## src/rtl/stack_rpn_pkg.sv

```systemverilog
// Shared constants and types for the RPN command sequencer that fronts the
// 5-entry, 4-bit stack unit.
package stack_rpn_pkg;

    localparam int WIDTH = 4;
    localparam int DEPTH = 5;
    localparam int IDXW  = 3;

    localparam logic [1:0] CMD_NOP  = 2'b00;
    localparam logic [1:0] CMD_PUSH = 2'b01;
    localparam logic [1:0] CMD_POP  = 2'b10;
    localparam logic [1:0] CMD_GET  = 2'b11;

    typedef enum logic [3:0] {
        OP_ADD   = 4'b0000,
        OP_SUB   = 4'b0001,
        OP_AND   = 4'b0010,
        OP_XOR   = 4'b0011,
        OP_DUP   = 4'b0100,
        OP_DROP  = 4'b0101,
        OP_CLEAR = 4'b1111
    } op_e;

    typedef enum logic [3:0] {
        ST_IDLE,
        ST_PUSH,
        ST_GET_A,
        ST_GET_B,
        ST_CAP_A,
        ST_CAP_B,
        ST_POP1,
        ST_POP2,
        ST_PUSH_R,
        ST_CLEAR
    } state_e;

    function automatic logic is_binary(input logic [3:0] code);
        return (code == OP_ADD) || (code == OP_SUB) ||
               (code == OP_AND) || (code == OP_XOR);
    endfunction

endpackage

```

## src/rtl/stack_rpn_alu.sv

```systemverilog
// Combinational 4-bit ALU for the RPN sequencer; A is the old top of stack,
// B the entry below it. Results wrap modulo 2^WIDTH.
module stack_rpn_alu
    import stack_rpn_pkg::*;
(
    input  logic [3:0]       op,
    input  logic [WIDTH-1:0] a,
    input  logic [WIDTH-1:0] b,
    output logic [WIDTH-1:0] y
);

    always_comb begin
        y = '0;
        case (op)
            OP_ADD:  y = b + a;
            OP_SUB:  y = b - a;
            OP_AND:  y = b & a;
            OP_XOR:  y = b ^ a;
            OP_DUP:  y = a;
            default: y = '0;
        endcase
    end

endmodule

```

## src/rtl/stack_rpn_sequencer.sv

```systemverilog
// RPN token sequencer: turns operand/operator tokens into stack commands,
// shadows stack occupancy and flags underflow/overflow.
module stack_rpn_sequencer
    import stack_rpn_pkg::*;
(
    input  logic             CLK,
    input  logic             RESET_N,
    input  logic             TOK_VALID,
    output logic             TOK_READY,
    input  logic             TOK_KIND,
    input  logic [WIDTH-1:0] TOK_DATA,
    output logic [1:0]       S_COMMAND,
    output logic [IDXW-1:0]  S_INDEX,
    output logic [WIDTH-1:0] S_DATA,
    input  logic [WIDTH-1:0] S_Q,
    output logic             STK_RESET,
    output logic [2:0]       COUNT,
    output logic [WIDTH-1:0] RESULT,
    output logic             RESULT_VALID,
    output logic             ERR_UNDER,
    output logic             ERR_OVER
);

    localparam logic [2:0] FULL = 3'(DEPTH);

    state_e           state_q, state_d;
    logic [1:0]       cmd_q, cmd_d;
    logic [IDXW-1:0]  idx_q, idx_d;
    logic [WIDTH-1:0] data_q, data_d;
    logic             stk_reset_q, stk_reset_d;
    logic [2:0]       count_q, count_d;
    logic [WIDTH-1:0] result_q, result_d;
    logic             result_valid_q, result_valid_d;
    logic             err_under_q, err_under_d;
    logic             err_over_q, err_over_d;
    logic             tok_ready_q, tok_ready_d;
    logic [3:0]       op_q, op_d;
    logic [WIDTH-1:0] a_q, a_d;
    logic [WIDTH-1:0] b_q, b_d;
    logic [WIDTH-1:0] alu_y;
    logic             accept;

    stack_rpn_alu u_alu (
        .op (op_q),
        .a  (a_q),
        .b  (b_q),
        .y  (alu_y)
    );

    assign accept = TOK_VALID && tok_ready_q;

    // Every stack-facing output is computed for the state being entered, so the
    // registered command lines up with the state that owns it.
    always_comb begin
        state_d        = state_q;
        cmd_d          = CMD_NOP;
        idx_d          = '0;
        data_d         = '0;
        stk_reset_d    = 1'b0;
        count_d        = count_q;
        result_d       = result_q;
        result_valid_d = 1'b0;
        err_under_d    = err_under_q;
        err_over_d     = err_over_q;
        op_d           = op_q;
        a_d            = a_q;
        b_d            = b_q;

        case (state_q)
            ST_IDLE: begin
                if (accept) begin
                    op_d = TOK_DATA;
                    if (!TOK_KIND) begin
                        state_d = ST_PUSH;
                        cmd_d   = CMD_PUSH;
                        data_d  = TOK_DATA;
                        if (count_q == FULL) err_over_d = 1'b1;
                        else                 count_d    = count_q + 3'd1;
                    end else if (is_binary(TOK_DATA)) begin
                        if (count_q >= 3'd2) begin
                            state_d = ST_GET_A;
                            cmd_d   = CMD_GET;
                            count_d = count_q - 3'd1;
                        end else begin
                            err_under_d = 1'b1;
                        end
                    end else if (TOK_DATA == OP_DUP) begin
                        if (count_q != 3'd0) begin
                            state_d = ST_GET_A;
                            cmd_d   = CMD_GET;
                            if (count_q == FULL) err_over_d = 1'b1;
                            else                 count_d    = count_q + 3'd1;
                        end else begin
                            err_under_d = 1'b1;
                        end
                    end else if (TOK_DATA == OP_DROP) begin
                        if (count_q != 3'd0) begin
                            state_d = ST_POP1;
                            cmd_d   = CMD_POP;
                            count_d = count_q - 3'd1;
                        end else begin
                            err_under_d = 1'b1;
                        end
                    end else if (TOK_DATA == OP_CLEAR) begin
                        state_d     = ST_CLEAR;
                        stk_reset_d = 1'b1;
                        count_d     = '0;
                        err_under_d = 1'b0;
                        err_over_d  = 1'b0;
                    end
                end
            end
            ST_GET_A: begin
                if (op_q == OP_DUP) begin
                    state_d = ST_CAP_A;
                end else begin
                    state_d = ST_GET_B;
                    cmd_d   = CMD_GET;
                    idx_d   = IDXW'(1);
                end
            end
            ST_GET_B: begin
                a_d     = S_Q;
                state_d = ST_CAP_B;
            end
            ST_CAP_A: begin
                a_d            = S_Q;
                state_d        = ST_PUSH_R;
                cmd_d          = CMD_PUSH;
                data_d         = S_Q;
                result_d       = S_Q;
                result_valid_d = 1'b1;
            end
            ST_CAP_B: begin
                b_d     = S_Q;
                state_d = ST_POP1;
                cmd_d   = CMD_POP;
            end
            ST_POP1: begin
                if (op_q == OP_DROP) begin
                    state_d = ST_IDLE;
                end else begin
                    state_d = ST_POP2;
                    cmd_d   = CMD_POP;
                end
            end
            ST_POP2: begin
                state_d        = ST_PUSH_R;
                cmd_d          = CMD_PUSH;
                data_d         = alu_y;
                result_d       = alu_y;
                result_valid_d = 1'b1;
            end
            default: state_d = ST_IDLE;
        endcase

        tok_ready_d = (state_d == ST_IDLE);
    end

    always_ff @(posedge CLK or negedge RESET_N) begin
        if (!RESET_N) begin
            state_q        <= ST_IDLE;
            cmd_q          <= CMD_NOP;
            idx_q          <= '0;
            data_q         <= '0;
            stk_reset_q    <= 1'b1;
            count_q        <= '0;
            result_q       <= '0;
            result_valid_q <= 1'b0;
            err_under_q    <= 1'b0;
            err_over_q     <= 1'b0;
            tok_ready_q    <= 1'b0;
            op_q           <= '0;
            a_q            <= '0;
            b_q            <= '0;
        end else begin
            state_q        <= state_d;
            cmd_q          <= cmd_d;
            idx_q          <= idx_d;
            data_q         <= data_d;
            stk_reset_q    <= stk_reset_d;
            count_q        <= count_d;
            result_q       <= result_d;
            result_valid_q <= result_valid_d;
            err_under_q    <= err_under_d;
            err_over_q     <= err_over_d;
            tok_ready_q    <= tok_ready_d;
            op_q           <= op_d;
            a_q            <= a_d;
            b_q            <= b_d;
        end
    end

    assign TOK_READY    = tok_ready_q;
    assign S_COMMAND    = cmd_q;
    assign S_INDEX      = idx_q;
    assign S_DATA       = data_q;
    assign STK_RESET    = stk_reset_q;
    assign COUNT        = count_q;
    assign RESULT       = result_q;
    assign RESULT_VALID = result_valid_q;
    assign ERR_UNDER    = err_under_q;
    assign ERR_OVER     = err_over_q;

endmodule

```

## config.mk

```make
export PLATFORM = ihp-sg13g2
export DESIGN_NAME = stack_rpn_sequencer
export DESIGN_NICKNAME = d
export VERILOG_FILES = /design/src/rtl/stack_rpn_pkg.sv /design/src/rtl/stack_rpn_alu.sv /design/src/rtl/stack_rpn_sequencer.sv
export SDC_FILE = /design/constraint.sdc
export NUM_CORES = 1
export LEC_CHECK = 0
export ABC_AREA = 1
export BUFFER_PORTS_ARGS = -buffer_cell sg13g2_buf_4
export CORE_MARGIN = 25
export CORE_UTILIZATION = 45
export DETAILED_ROUTE_END_ITERATION = 16
export MAX_ROUTING_LAYER = Metal4
export PLACE_DENSITY_LB_ADDON = 0.3
export SETUP_SLACK_MARGIN = 0.02
export SYNTH_ARGS = -nofsm -noshare
export SYNTH_HDL_FRONTEND = slang
export SYNTH_SLANG_ARGS = --single-unit
```

## constraint.sdc

```tcl
create_clock -name CLK -period 3.3 [get_ports CLK]
set_input_delay 0.33 -clock CLK [delete_from_list [all_inputs] [get_ports CLK]]
set_output_delay 0.33 -clock CLK [all_outputs]
set_load 0.03 [all_outputs]
```

**Word level (Yosys, flattened, before mapping)**

Index checks and enable logic that the tools add are counted.

- Equal/unequal tests: 27
- Bitwise logic cells: 2
- Reductions and logical operators: 17
- $add $sub $neg: 4
- Mux-type cells: 59
- Magnitude comparators: 1

Operators with widths:

| kind | count |
|---|---|
| 4-bit 2-to-1 mux | 11 |
| 3-bit 2-to-1 mux | 11 |
| 4-bit by 3-bit == test with 1-bit output, second input constant | 8 |
| 4-bit by 2-bit == test with 1-bit output, second input constant | 6 |
| 4-bit one-hot mux with 6 select lines | 1 |
| 1-bit 2-to-1 mux | 22 |
| 2-bit 2-to-1 mux | 10 |
| 4-bit one-hot mux with 5 select lines | 1 |
| 4-bit logical NOT | 4 |
| 4-bit one-hot mux with 3 select lines | 1 |
| 6-bit AND reduction | 2 |
| 2-bit one-hot mux with 5 select lines | 1 |
| 4-bit by 1-bit == test with 1-bit output, second input constant | 2 |
| 4-bit one-hot mux with 2 select lines | 1 |
| 3-bit by 2-bit inequality test with 1-bit output, second input constant | 2 |
| 5-bit by 1-bit inequality test with 1-bit output, second input constant | 1 |
| 5-bit AND reduction | 1 |
| 4-bit adder | 1 |
| 4-bit bitwise AND | 1 |
| 4-bit == test, second input constant | 1 |
| 2-bit inequality test, second input constant | 2 |
| 4-bit by 3-bit inequality test with 1-bit output, second input constant | 1 |
| 4-bit inequality test, second input constant | 1 |
| 4-bit nonzero test | 1 |
| 14 further kinds | 17 |

- Register bits after elaboration: 37

**Depth between registers and ports, before layout**

Gate-level depths: netlist (run 1).

- Depth in word-level cells: 9
- Depth in mapped cells: 15
- Depth with buffers taken out: 15

**Cells and area by module**

Synthesis (run 1) repeated with hierarchy kept, for this count alone.

- Cells, all modules: 289
- Area, all modules: 3788.1 um^2

Modules (own cells, without submodules):

| module | instances | area each (um^2) | cells an instance | seq. area each (um^2) |
|---|---|---|---|---|
| stack_rpn_sequencer | 1 | 3253.0 | 227 | 1665.6 |
| stack_rpn_alu | 1 | 535.1 | 62 | 0.0 |

**Worst setup path before layout (run 1)**

Ideal clock, no wire load.

- Kind: in2reg
- Start point: in TOK_DATA[2]
- End point: reg count_q[0] (netlist: COUNT[0])
- Setup time: 123 ps
- Slack: 2112 ps
- Data required time: 3177 ps
- Buffers on the path: 0
- Arrival: 1064 ps
- Cell stages on the path: 8
- Cell sequence: inv_2 > nor3_2 > and3_1 > nor2_1 > inv_1 > a21oi_2 > o21ai_1 > mux2_1

- Word-level cells in the longest chain between the ends: 6
- Elaborated cells between the ends (all ways): 19

RTL lines:

| item | line | RTL |
|---|---|---|
| from (decl) | stack_rpn_sequencer.sv:11 | `input logic [WIDTH-1:0] TOK_DATA,` |
| 4-bit by 1-bit == test with 1-bit output / 4-bit logical NOT (equally long branches) | stack_rpn_pkg.sv:38 | `return (code == OP_ADD) \|\| (code == OP_SUB) \|\|` |
| 1-bit logical OR (2 in a row) | stack_rpn_pkg.sv:38 |  |
| 1-bit logical OR | stack_rpn_pkg.sv:39 | `(code == OP_AND) \|\| (code == OP_XOR);` |
| 5-bit by 1-bit inequality test with 1-bit output (no line) (tied with other cells) | n/a |  |
| 6-bit AND reduction (no line) / 3-bit 2-to-1 mux (equally long branches) | n/a |  |
| to (signal assigned) | stack_rpn_sequencer.sv:182 | `count_q <= count_d;` |
| to (decl) | stack_rpn_sequencer.sv:31 | `logic [2:0] count_q, count_d;` |

Parallel ways exist; a longest one is shown, timed or not.
A chain may end at the register's enable or synchronous reset.

**Worst setup path after layout (run 1)**

- Start point: reg op_q[2]
- End point: reg data_q[3] (netlist: S_DATA[3])

- Word-level cells in the longest chain between the ends: 3
- Elaborated cells between the ends (all ways): 7

RTL lines:

| item | line | RTL |
|---|---|---|
| from (decl) | stack_rpn_sequencer.sv:37 | `logic [3:0] op_q, op_d;` |
| from (signal assigned) | stack_rpn_sequencer.sv:188 | `op_q <= op_d;` |
| 4-bit by 3-bit == test with 1-bit output (tied with other cells) | stack_rpn_alu.sv:14 | `case (op)` |
| 4-bit one-hot mux with 5 select lines (*) | stack_rpn_alu.sv:14 |  |
| 4-bit one-hot mux with 3 select lines (*) | stack_rpn_sequencer.sv:69 | `case (state_q)` |
| via data_d[3] | stack_rpn_sequencer.sv:29 | `logic [WIDTH-1:0] data_q, data_d;` |
| to (signal assigned) | stack_rpn_sequencer.sv:180 | `data_q <= data_d;` |
| to (decl) | stack_rpn_sequencer.sv:29 |  |

The timed path passes the listed nets; every way through them passes the cells marked *.

==> reports/metrics.csv, run 1 <==
stage;metric;value;unit
global_route;grt_pass1_wl;11290;um
global_route;grt_usage;0.07176;
cts;clk_pin_slew;0.04;ns
sta;slew-limit-headroom;0.8896;
sta;worstMarginPinSlew;0.2769;ns
cts;cts_setup_buffers;0;
sta;slew_violations;0;
cts;cts_sinks;34;
placed_design;place_area;4101;sq um
synthesis;netlist_instances;261;
synthesis;yosys_most_used_dff;dfrbpq_1;
sta;finClkSkew;0.004967;ns
detailed_routing;routedWlPerCell;23.04;um
floorplanning;io_pins;33;
synthesis;ys_types;29;
synthesis;ys_seq_area_frac;0.4581;
cts;insertion_delay;0.22;ns
detailed_routing;postRouteAntennaNets;0;
global_route;grt_max_degree;9;
sta;fmax;780.6;MHz
detailed_routing;post-route-drc-count;0;
power_and_ir_drop;p_leak;237.0;nW
cts;cts_max_path_buffers;2;
detailed_routing;drt_pass1_iterations;4;
cts;cts_resized;0;
sta;finalCriticalPeriod;1.281;ns
power_and_ir_drop;ir_drop;3130;uV
detailed_routing;first_iter_violations;115;
power_and_ir_drop;powerDensity;418.5;nW/um^2
sta;hold_violations;0;
floorplanning;initial_core_util;0.4684;
final_layout;final_nets;318;
job;max_cap_violations;0;
floorplanning;die-area;19570;sq um
final_layout;syn_to_final_growth;17.27;%
sta;post-route-period-util;0.3882;
setup_path;required;3.40;ns
setup_path;critical_path_class;flip-flop to flip-flop;
min_path;whs_path_depth;3;
setup_path;r2r_cells;14;
status;status;completed;
detailed_routing;vias;1808;
synthesis;synth_largest_area_cell;dfrbpq_1;
final_layout;fin_area;4264;sq um
detailed_routing;routed_wl;7141;um
sta;rsz0062_at_grt;false;
placed_design;hpwl;5882;um
floorplanning;rows;23;
synthesis;synth_most_common_cell;nand2_1;
floorplanning;tapCellCount;0;
final_layout;drive_gt1_frac;0.2161;
synthesis;yosys-top-cells-count;nand2_1, inv_1, dfrbpq_1, o21ai_1, nand3_1;
synthesis;syn_avg_cell_area;13.93;sq um
synthesis;ys_top_cells_by_area;dfrbpq_1, nand2_1, o21ai_1;
sta;timing.setup.tns;0;ns
synthesis;yosysTopAreaCellShare;0.4581;
cts;ctsHoldBuffers;0;
cts;htree_levels;3;
global_route;overflow;0;
synthesis;post_synth_instance_area;3636;sq um
setup_path;arrival;1.38;ns
cts;cts_tree;done;
floorplanning;core-area;7762;sq um
min_path;hold_path.class;primary input to flip-flop;
setup_path;cp-end-kind;flip-flop;
global_route;antenna_found_initial;0;
cts;ctsRootBufferMaster;buf_4;
synthesis;synth-seq-cells;34;
global_route;grt_pass1_vias;1830;
placed_design;pre_cts_ws;1.859;ns
final_layout;antenna-diode-count;0;
synthesis;yosysWarnings;1;
cts;cts_buffers;9;
setup_path;path_max_fanout;5;
sta;finalSetupViolCount;0;
placed_design;port_buffers;30;
sta;drv_fanout;0;
setup_path;crit_path_start_kind;flip-flop;
placed_design;gp_congestion;0.6029;
floorplanning;chipWidth;139.9;um
detailed_routing;via_per_inst;5.832;
sta;setup_slack;2.019;ns
floorplanning;die_h;139.9;um
-- layout by cell type (no fill, tap or decap), drive strengths merged --
cell type / count
mux2: 1
nor2b: 4
a21o: 3
a22oi: 8
buf: 47
inv: 49
or2: 1
nor4: 1
nor3: 11
and2: 1
xor2: 4
a21oi: 18
and3: 1
nor2: 20
nand3: 16
nand3b: 1
nand2b: 1
nand4: 7
o21ai: 31
dfrbpq: 34
nand2: 49
tielo: 2
-- registers in the layout, summed over array words and instances (netlist names) --
register	flops
b_q	4
S_INDEX	1
STK_RESET	1
RESULT	4
RESULT_VALID	1
ERR_OVER	1
state_q	4
COUNT	3
S_COMMAND	1
TOK_READY	1
op_q	4
ERR_UNDER	1
S_DATA	4
a_q	4
-- power by group --
part	switching, W	internal [W]
sequential	0.0000877	0.000780
combinational	0.000432	0.000277
clock	0.000102	0.000105
-- final timing paths --
check                                     startpoint                   end  slack, ns
worst max-delay path             op_q[2]$_DFFE_PN0P_   S_DATA[3]$_DFF_PN0_       2.02
worst min-delay path                          S_Q[2]    b_q[2]$_DFFE_PN0P_       0.28
worst max register to register   op_q[2]$_DFFE_PN0P_   S_DATA[3]$_DFF_PN0_       2.02
worst min register to register  ERR_OVER$_DFFE_PN0P_  ERR_OVER$_DFFE_PN0P_       0.30
max in group asynchronous                    RESET_N    a_q[0]$_DFFE_PN0P_       2.30
min in group asynchronous                    RESET_N  COUNT[2]$_DFFE_PN0P_       0.30
-- per-layer routing --
metal	track usage	vias up	routed length, um
Metal5	-	-	0
Metal4	0.0009456	0	194
Metal3	0.08134	34	3142
Metal2	0.1300	796	3804
Metal1	-	978	-
-- per-stage QoR --
stage	cells	hold slack, ns	power (W)	util
5_1_grt	310	0.2645	0.001901	0.5493
3_5_place_dp	295	0.2864	0.001583	0.5283
2_1_floorplan	262	0.2985	0.001354	-
4_1_cts	310	0.2691	0.001792	0.5493
3_3_place_gp	295	0.2961	0.001558	0.5283
6_report	310	0.2792	0.001784	0.5493
-- cell type report --
class | count | area [sq um]
tie | 2 | 14.52
timing repair buffer | 38 | 493.5
multi-input combinational | 178 | 1678
fill | 466 | 3498
clock inverter | 6 | 32.66
inverter | 43 | 248.6
clock buffer | 9 | 130.6
sequential | 34 | 1666
-- worst max-delay path, cell delays in order, from the launching register on --
cell and delay (ns):
dfrbpq_1 0.23, nor2_2 0.10, nand2_2 0.10, nand2_1 0.06, nand2_2 0.06, nand2_2 0.05
nand2_2 0.04, nand2_1 0.05, nor2b_2 0.14, nor3_2 0.05, nor2b_1 0.08, nand2_1 0.08
nand2_2 0.04, nand2_2 0.05, nand2_1 0.04
-- cells by family after synthesis --
family          share of synthesized area
compound gates                     0.1611
xor+xnor                          0.01597
buf+inv                           0.07835
flops                              0.4581
mux                              0.004990
other cells                      0.001996
simple gates                       0.2795
Power figures use the tool's default switching activity.
==> run 2: changes to the inputs <==
==> constraint.sdc (replaced) <==
create_clock -name CLK -period 1.13 [get_ports CLK]
set_input_delay 0.113 -clock CLK [delete_from_list [all_inputs] [get_ports CLK]]
set_output_delay 0.113 -clock CLK [all_outputs]
set_load 0.03 [all_outputs]
==> run 2 against run 1 <==
The run now ends with negative setup slack unresolved. Largest power group is now combinational logic. Via count increased by 14%. Fmax increased by 5.1%. Critical path type unchanged. Non-clock buffer count increased by 60. Count of clock-buffer cells in the layout increased by 1.
==> reports/metrics.csv, run 2 (synthesis gave the netlist of run 1 again) <==
stage;metric;value;unit;change
status;status;finished with violations;;was completed
status;failed_checks;negative setup slack;;
floorplanning;initial_core_util;0.4684;;unchanged
global_route;overflow;0;;unchanged
cts;clk_pin_slew;0.04;ns;about the same
placed_design;port_buffers;30;;unchanged
power_and_ir_drop;ir_drop;11470;uV;was 3130 uV
detailed_routing;post-route-drc-count;0;;unchanged
cts;cts_sinks;34;;unchanged
min_path;hold_path.class;primary input to flip-flop;;unchanged
detailed_routing;postRouteAntennaNets;0;;unchanged
cts;ctsHoldBuffers;0;;unchanged
detailed_routing;first_iter_violations;174;;was 115
setup_path;path_max_fanout;5;;unchanged
detailed_routing;routed_wl;7980;um;was 7141 um
sta;finalSetupViolCount;7;;was 0
final_layout;fin_area;4821;sq um;was 4264 sq um
setup_path;crit_end;RESULT[1]$_DFFE_PN0P_;;was S_DATA[3]$_DFF_PN0_
placed_design;hpwl;6069;um;was 5882 um
sta;finalCriticalPeriod;1.219;ns;was 1.281 ns
setup_path;critical_path_class;flip-flop to flip-flop;;unchanged
final_layout;final_nets;378;;was 318
final_layout;antenna-diode-count;0;;unchanged
final_layout;drive_gt1_frac;0.2857;;was 0.2161
sta;finClkSkew;0.007816;ns;was 0.004967 ns
global_route;grt_pass1_vias;2085;;was 1830
detailed_routing;drt_pass1_iterations;4;;unchanged
cts;insertion_delay;0.22;ns;about the same
floorplanning;chipWidth;139.9;um;unchanged
sta;whs;0.06827;ns;was 0.2792 ns
global_route;grt_use_metal4;0;;was 0.0009456
floorplanning;core-area;7762;sq um;unchanged
setup_path;critPathTopFamily;simple AND/OR/NAND/NOR gates;;unchanged
floorplanning;tapCellCount;0;;unchanged
power_and_ir_drop;powerDensity;1194;nW/um^2;was 418.5 nW/um^2
setup_path;required;1.22;ns;was 3.40 ns
sta;slew-limit-headroom;0.8968;;was 0.8896
floorplanning;die_h;139.9;um;unchanged
setup_path;critPathLaunch;op_q[0]$_DFFE_PN0P_;;was op_q[2]$_DFFE_PN0P_
sta;drv_fanout;0;;unchanged
global_route;antenna_found_initial;0;;unchanged
setup_path;path_cells;inv_4 > nor2_2 > nand2_2 > nand3_1 > nand3_1 > buf_1 > buf_2 > a21oi_2 > nand3b_1 > a21o_1 > nand3_1;;was nor2_2 > nand2_2 > nand2_1 > nand2_2 > nand2_2 > nand2_2 > nand2_1 > nor2b_2 > nor3_2 > nor2b_1 > nand2_1 > nand2_2 > nand2_2 > nand2_1
sta;hold_violations;0;;unchanged
sta;timing.setup.tns;-0.3581;ns;was 0 ns
setup_path;cp-end-kind;flip-flop;;unchanged
sta;fmax;820.4;MHz;was 780.6 MHz
setup_path;slowest_stage;dfrbpq_2;;was dfrbpq_1
final_layout;fin_util;0.6211;;was 0.5493
setup_path;r2r_end;RESULT[1]$_DFFE_PN0P_;;was S_DATA[3]$_DFF_PN0_
global_route;grt_usage;0.07654;;was 0.07176
power_and_ir_drop;p_leak;212.5;nW;was 237.0 nW
final_layout;final_cell_count_no_fill;371;;was 310
placed_design;gp_congestion;0.6107;;was 0.6029
detailed_routing;via_per_inst;5.569;;was 5.832
global_route;grt.busiest_layer;Metal2;;unchanged
final_layout;final_common_cell;buf_1;;was inv_1
setup_path;r2r_cells;11;;was 14
placed_design;place_area;4375;sq um;was 4101 sq um
setup_path;crit_top_cell;nand3_1;;was nand2_2
setup_path;r2r_start;op_q[0]$_DFFE_PN0P_;;was op_q[2]$_DFFE_PN0P_
setup_path;crit_path_start_kind;flip-flop;;unchanged
sta;setup_slack;-0.08897;ns;was 2.019 ns
final_layout;syn_to_final_growth;32.58;%;was 17.27%
setup_path;worst-path-stages;11;;was 14
cts;ctsRootBufferMaster;buf_4;;unchanged
sta;post-route-period-util;1.079;;was 0.3882
setup_path;critPathBufInv;3;;was 0
global_route;use_metal3;0.08984;;was 0.08134
detailed_routing;routedWlPerCell;21.51;um;was 23.04 um
sta;worstMarginPinSlew;0.2588;ns;was 0.2769 ns
setup_path;r2r_slack;-0.09;ns;was 2.02 ns
global_route;grt_max_degree;9;;unchanged
floorplanning;io_pins;33;;unchanged
job;max_cap_violations;0;;unchanged
cts;cts_max_path_buffers;2;;unchanged
cts;cts_buffers;9;;unchanged
setup_path;arrival;1.31;ns;was 1.38 ns
sta;rsz0062_at_grt;true;;was false
global_route;grt_pass1_wl;12230;um;was 11290 um
final_layout;layout_common_cells;buf_1, inv_1, buf_4;;was inv_1, nand2_1, buf_4
sta;slew_violations;0;;unchanged
cts;cts_tree;done;;unchanged
global_route;metal2_usage;0.1357;;was 0.1300
floorplanning;rows;23;;unchanged
cts;htree_levels;3;;unchanged
floorplanning;die-area;19570;sq um;unchanged
setup_path;cpPeakStageDelay;0.20;ns;was 0.23 ns
detailed_routing;vias;2066;;was 1808
placed_design;placedCellCount;332;;was 295
==> run 2: changes by cell type in the layout (fill, tap and decap cells not counted), moves of 5 or more <==
cell,change
buf_1,+49
buf_2,+12
dfrbpq_1,-8
dfrbpq_2,+8
nand2_1,-5
nand2_2,+5
==> run 2: worst min-delay path by stage <==
stage | start | to | slack [ns] | cells after the start
5_1_grt | S_Q[0] | a_q[0]$_DFFE_PN0P_ | 0.05 | 3
2_1_floorplan | RESET_N | COUNT[0]$_DFFE_PN0P_ | 0.21 | 0
4_1_cts | S_Q[1] | b_q[1]$_DFFE_PN0P_ | 0.06 | 3
3_5_place_dp | ERR_OVER$_DFFE_PN0P_ | ERR_OVER$_DFFE_PN0P_ | 0.29 | 2
3_3_place_gp | ERR_OVER$_DFFE_PN0P_ | ERR_OVER$_DFFE_PN0P_ | 0.28 | 2
6_report | S_Q[0] | a_q[0]$_DFFE_PN0P_ | 0.07 | 3
==> run 2: area by class of cell <==
cell class                      count  area [sq um]
Clock inverter                      6         32.66
Sequential cell                    34          1680
Timing Repair Buffer               98         950.7
Inverter                           43         255.8
Fill cell                         425          2941
Clock buffer                       10         137.9
Tie cell                            2         14.52
Multi-Input combinational cell    178          1749
==> run 2: worst register-to-register path: stages, from the launching register on <==
cell      delay, ns
dfrbpq_2       0.20
inv_4          0.03
nor2_2         0.06
nand2_2        0.08
nand3_1        0.07
nand3_1        0.12
buf_1          0.10
buf_2          0.08
a21oi_2        0.06
nand3b_1       0.08
a21o_1         0.13
nand3_1        0.09
==> run 2: power by group <==
part           total (W)  switching (W)  internal, W
logic            0.00263        0.00152      0.00111
clock network   0.000622       0.000304     0.000318
registers        0.00250       0.000204      0.00230
total            0.00576        0.00203      0.00372
==> run 2: metal layers <==
layer / routed length (um) / part of all wire
Metal2: 4320 / 0.54
Metal3: 3452 / 0.43
Metal4: 207 / 0.026
Metal5: 0 / 0
==> run 2: timing repair <==
item                                   CTS  global route
setup endpoints to repair                8            29
setup buffers                           11            13
endpoints found under the hold margin    0             0
gates resized for setup                  8            26
pin swaps                                9            10
==> run 2: metrics by stage <==
stage / setup WS, ns / power, W
detailed placement: -0.08750 / 0.004807
finish: -0.08897 / 0.005758
global placement: -0.03593 / 0.004750
floorplan: -0.01872 / 0.003960
global route: -0.1620 / 0.006142
CTS: -0.04539 / 0.005544
==> run 3: changes to the inputs <==
--- a/config.mk
+++ b/config.mk
@@ -8,7 +8,7 @@
 export ABC_AREA = 1
 export BUFFER_PORTS_ARGS = -buffer_cell sg13g2_buf_4
 export CORE_MARGIN = 25
-export CORE_UTILIZATION = 45
+export CORE_UTILIZATION = 51
 export DETAILED_ROUTE_END_ITERATION = 16
 export MAX_ROUTING_LAYER = Metal4
 export PLACE_DENSITY_LB_ADDON = 0.3
==> run 3 against run 2 <==
Critical path depth did not move. The run still ends with negative setup slack unresolved. Non-clock buffer count fell by 3. Critical path type unchanged. Cell area barely moved. Power fell by 0.93%. Fmax rose by 4.1%. Worst hold slack got worse by 0.0037 ns. Routed wire length fell by 1.4%. Largest power group unchanged. Register-to-register slack improved by 0.05 ns. Combinational power fell by 2%.
==> reports/metrics.csv, run 3 (synthesis gave the netlist of run 1 again) <==
stage;metric;value;unit;change
final_layout;antenna-diode-count;0;;unchanged
setup_path;path_cells;inv_4 > nor2_2 > nand2_2 > nand3_1 > nand3_1 > nand2_2 > nor2b_2 > inv_1 > nand3_1 > a21o_1 > nand3_1;;was inv_4 > nor2_2 > nand2_2 > nand3_1 > nand3_1 > buf_1 > buf_2 > a21oi_2 > nand3b_1 > a21o_1 > nand3_1
cts;cts_max_path_buffers;2;;unchanged
placed_design;place_area;4375;sq um;unchanged
detailed_routing;post-route-drc-count;0;;unchanged
setup_path;arrival;1.27;ns;was 1.31 ns
power_and_ir_drop;powerDensity;1184;nW/um^2;was 1194 nW/um^2
placed_design;hpwl;6069;um;unchanged
floorplanning;io_pins;33;;unchanged
global_route;antenna_found_initial;0;;unchanged
power_and_ir_drop;sequentialPowerShare;0.440;;was 0.435
detailed_routing;vias;2054;;was 2066
final_layout;drive_gt1_frac;0.2880;;was 0.2857
status;status;finished with violations;;unchanged
power_and_ir_drop;ir_drop;6914;uV;was 11470 uV
setup_path;crit_top_cell;nand3_1;;unchanged
sta;setup_slack;-0.04151;ns;was -0.08897 ns
global_route;grt_max_degree;9;;unchanged
final_layout;syn_to_final_growth;32.54;%;was 32.58%
setup_path;crit_path_start_kind;flip-flop;;unchanged
setup_path;cp-end-kind;flip-flop;;unchanged
setup_path;path_max_fanout;5;;unchanged
final_layout;final_nets;375;;was 378
detailed_routing;routed_wl;7869;um;was 7980 um
sta;slew_violations;0;;unchanged
setup_path;critical_path_class;flip-flop to flip-flop;;unchanged
global_route;overflow;0;;unchanged
detailed_routing;metal2_length;4438;um;was 4320 um
sta;post-route-period-util;1.037;;was 1.079
floorplanning;tapCellCount;0;;unchanged
cts;ctsHoldBuffers;0;;unchanged
power_and_ir_drop;clkPwrFrac;0.108;;about the same
detailed_routing;route.metal3.wl;3190;um;was 3452 um
final_layout;fin_area;4819;sq um;was 4821 sq um
cts;cts_sinks;34;;unchanged
global_route;grt_usage;0.08565;;was 0.07654
sta;finClkSkew;0.007871;ns;was 0.007816 ns
power_and_ir_drop;p_sw_frac;0.3498;;was 0.3531
cts;ctsRootBufferMaster;buf_4;;unchanged
detailed_routing;routedWlPerCell;21.38;um;was 21.51 um
setup_path;required;1.23;ns;was 1.22 ns
detailed_routing;first_iter_violations;144;;was 174
global_route;grt_pass1_wl;12430;um;was 12230 um
sta;worstMarginPinSlew;0.2287;ns;was 0.2588 ns
floorplanning;die_h;134.4;um;was 139.9 um
floorplanning;core-area;6630;sq um;was 7762 sq um
detailed_routing;postRouteAntennaNets;0;;unchanged
setup_path;slowest_stage;dfrbpq_2;;unchanged
floorplanning;chipWidth;134.4;um;was 139.9 um
detailed_routing;wl_metal4;240;um;was 207 um
sta;fmax;853.6;MHz;was 820.4 MHz
detailed_routing;via_per_inst;5.582;;was 5.569
final_layout;multiInputGateArea;1760;sq um;was 1749 sq um
cts;cts_buffers;9;;unchanged
sta;slew-limit-headroom;0.9088;;was 0.8968
job;max_cap_violations;0;;unchanged
final_layout;fin_util;0.7269;;was 0.6211
status;failed_checks;negative setup slack;;unchanged
sta;finalCriticalPeriod;1.172;ns;was 1.219 ns
floorplanning;rows;21;;was 23
cts;htree_levels;3;;unchanged
sta;rsz0062_at_grt;true;;unchanged
sta;hold_violations;0;;unchanged
cts;insertion_delay;0.23;ns;was 0.22 ns
power_and_ir_drop;p_switching;0.001995;W;was 0.002033 W
placed_design;gp_congestion;0.6223;;was 0.6107
floorplanning;initial_core_util;0.5484;;was 0.4684
setup_path;critPathTopFamily;simple AND/OR/NAND/NOR gates;;unchanged
power_and_ir_drop;combPwrFrac;0.452;;was 0.457
final_layout;seq_area;1678;sq um;was 1680 sq um
setup_path;critPathBufInv;2;;was 3
placed_design;port_buffers;30;;unchanged
setup_path;cpPeakStageDelay;0.20;ns;about the same
cts;clk_pin_slew;0.04;ns;about the same
final_layout;final_common_cell;buf_1;;unchanged
final_layout;n_fill_cell;311;;was 425
global_route;grt_pass1_vias;2045;;was 2085
power_and_ir_drop;p_int;0.003709;W;was 0.003725 W
power_and_ir_drop;p_leak;145.2;nW;was 212.5 nW
final_layout;layout_common_cells;buf_1, inv_1, buf_4;;unchanged
sta;drv_fanout;0;;unchanged
detailed_routing;drt_pass1_iterations;4;;unchanged
min_path;hold_path.class;primary input to flip-flop;;unchanged
cts;cts_tree;done;;unchanged
sta;finalSetupViolCount;9;;was 7
floorplanning;die-area;18070;sq um;was 19570 sq um
run 3: layer usage:
metal | vias up | share of wire | GRT usage
Metal1 | 1101 | - | -
Metal5 | - | 0 | -
Metal3 | 59 | 0.41 | 0.08979
Metal2 | 894 | 0.56 | 0.1659
Metal4 | 0 | 0.030 | 0
run 3: worst paths after layout:
path                                 startpoint              endpoint  slack [ns]  depth (start not counted)
setup / recovery            op_q[0]$_DFFE_PN0P_   S_DATA[2]$_DFF_PN0_       -0.04                         11
hold / removal                           S_Q[1]    a_q[1]$_DFFE_PN0P_        0.06                          3
setup reg to reg            op_q[0]$_DFFE_PN0P_   S_DATA[2]$_DFF_PN0_       -0.04                         11
hold reg to reg            ERR_OVER$_DFFE_PN0P_  ERR_OVER$_DFFE_PN0P_        0.29                          2
max in group asynchronous               RESET_N    a_q[1]$_DFFE_PN0P_        0.74                          2
min in group asynchronous               RESET_N   op_q[3]$_DFFE_PN0P_        0.09                          1
run 3: cell type report:
| class | count | share of cell area |
|---|---|---|
| tie cells | 2 | 0.003012 |
| clock buffers | 10 | 0.02861 |
| multi-input cells | 178 | 0.3652 |
| flip-flops and latches | 34 | 0.3483 |
| inverters | 43 | 0.05309 |
| repair buffers | 95 | 0.1950 |
| clock inverters | 6 | 0.006777 |
run 3: per-stage QoR:
step | worst slack (ns) | setup TNS, ns | hold WS [ns] | total power, W | instances
2_1_floorplan | -0.01872 | -0.01872 | 0.2100 | 0.003960 | 262
4_1_cts | -0.04395 | -0.1531 | 0.05295 | 0.005528 | 357
3_3_place_gp | -0.02162 | -0.02201 | 0.2849 | 0.004747 | 332
5_1_grt | -0.1647 | -1.447 | 0.04189 | 0.006102 | 368
3_5_place_dp | -0.06236 | -0.3139 | 0.2882 | 0.004812 | 332
6_report | -0.04151 | -0.1961 | 0.06455 | 0.005704 | 368
run 3: worst min-delay path, cell delays in order:
cell     delay [ns]
buf_4          0.06
nand2_1        0.04
o21ai_1        0.04
run 3: repair_timing:
action | CTS | global route
gates cloned | 0 | 0
setup buffers | 9 | 11
endpoints found under the setup margin | 10 | 28
gates resized for setup | 9 | 28
pin swaps | 9 | 13
hold endpoints to repair | 0 | 0
run 3: power groups by stage:
| stage | Combinational (W) | Clock [W] | Sequential, W |
|---|---|---|---|
| final | 0.00258 | 0.000617 | 0.00251 |
| after global routing | 0.00286 | 0.000692 | 0.00255 |
| after floorplan | 0.00126 | 0 | 0.00270 |
| after global placement | 0.00225 | 0 | 0.00250 |
| after detailed placement | 0.00230 | 0 | 0.00251 |
| after CTS | 0.00240 | 0.000629 | 0.00250 |
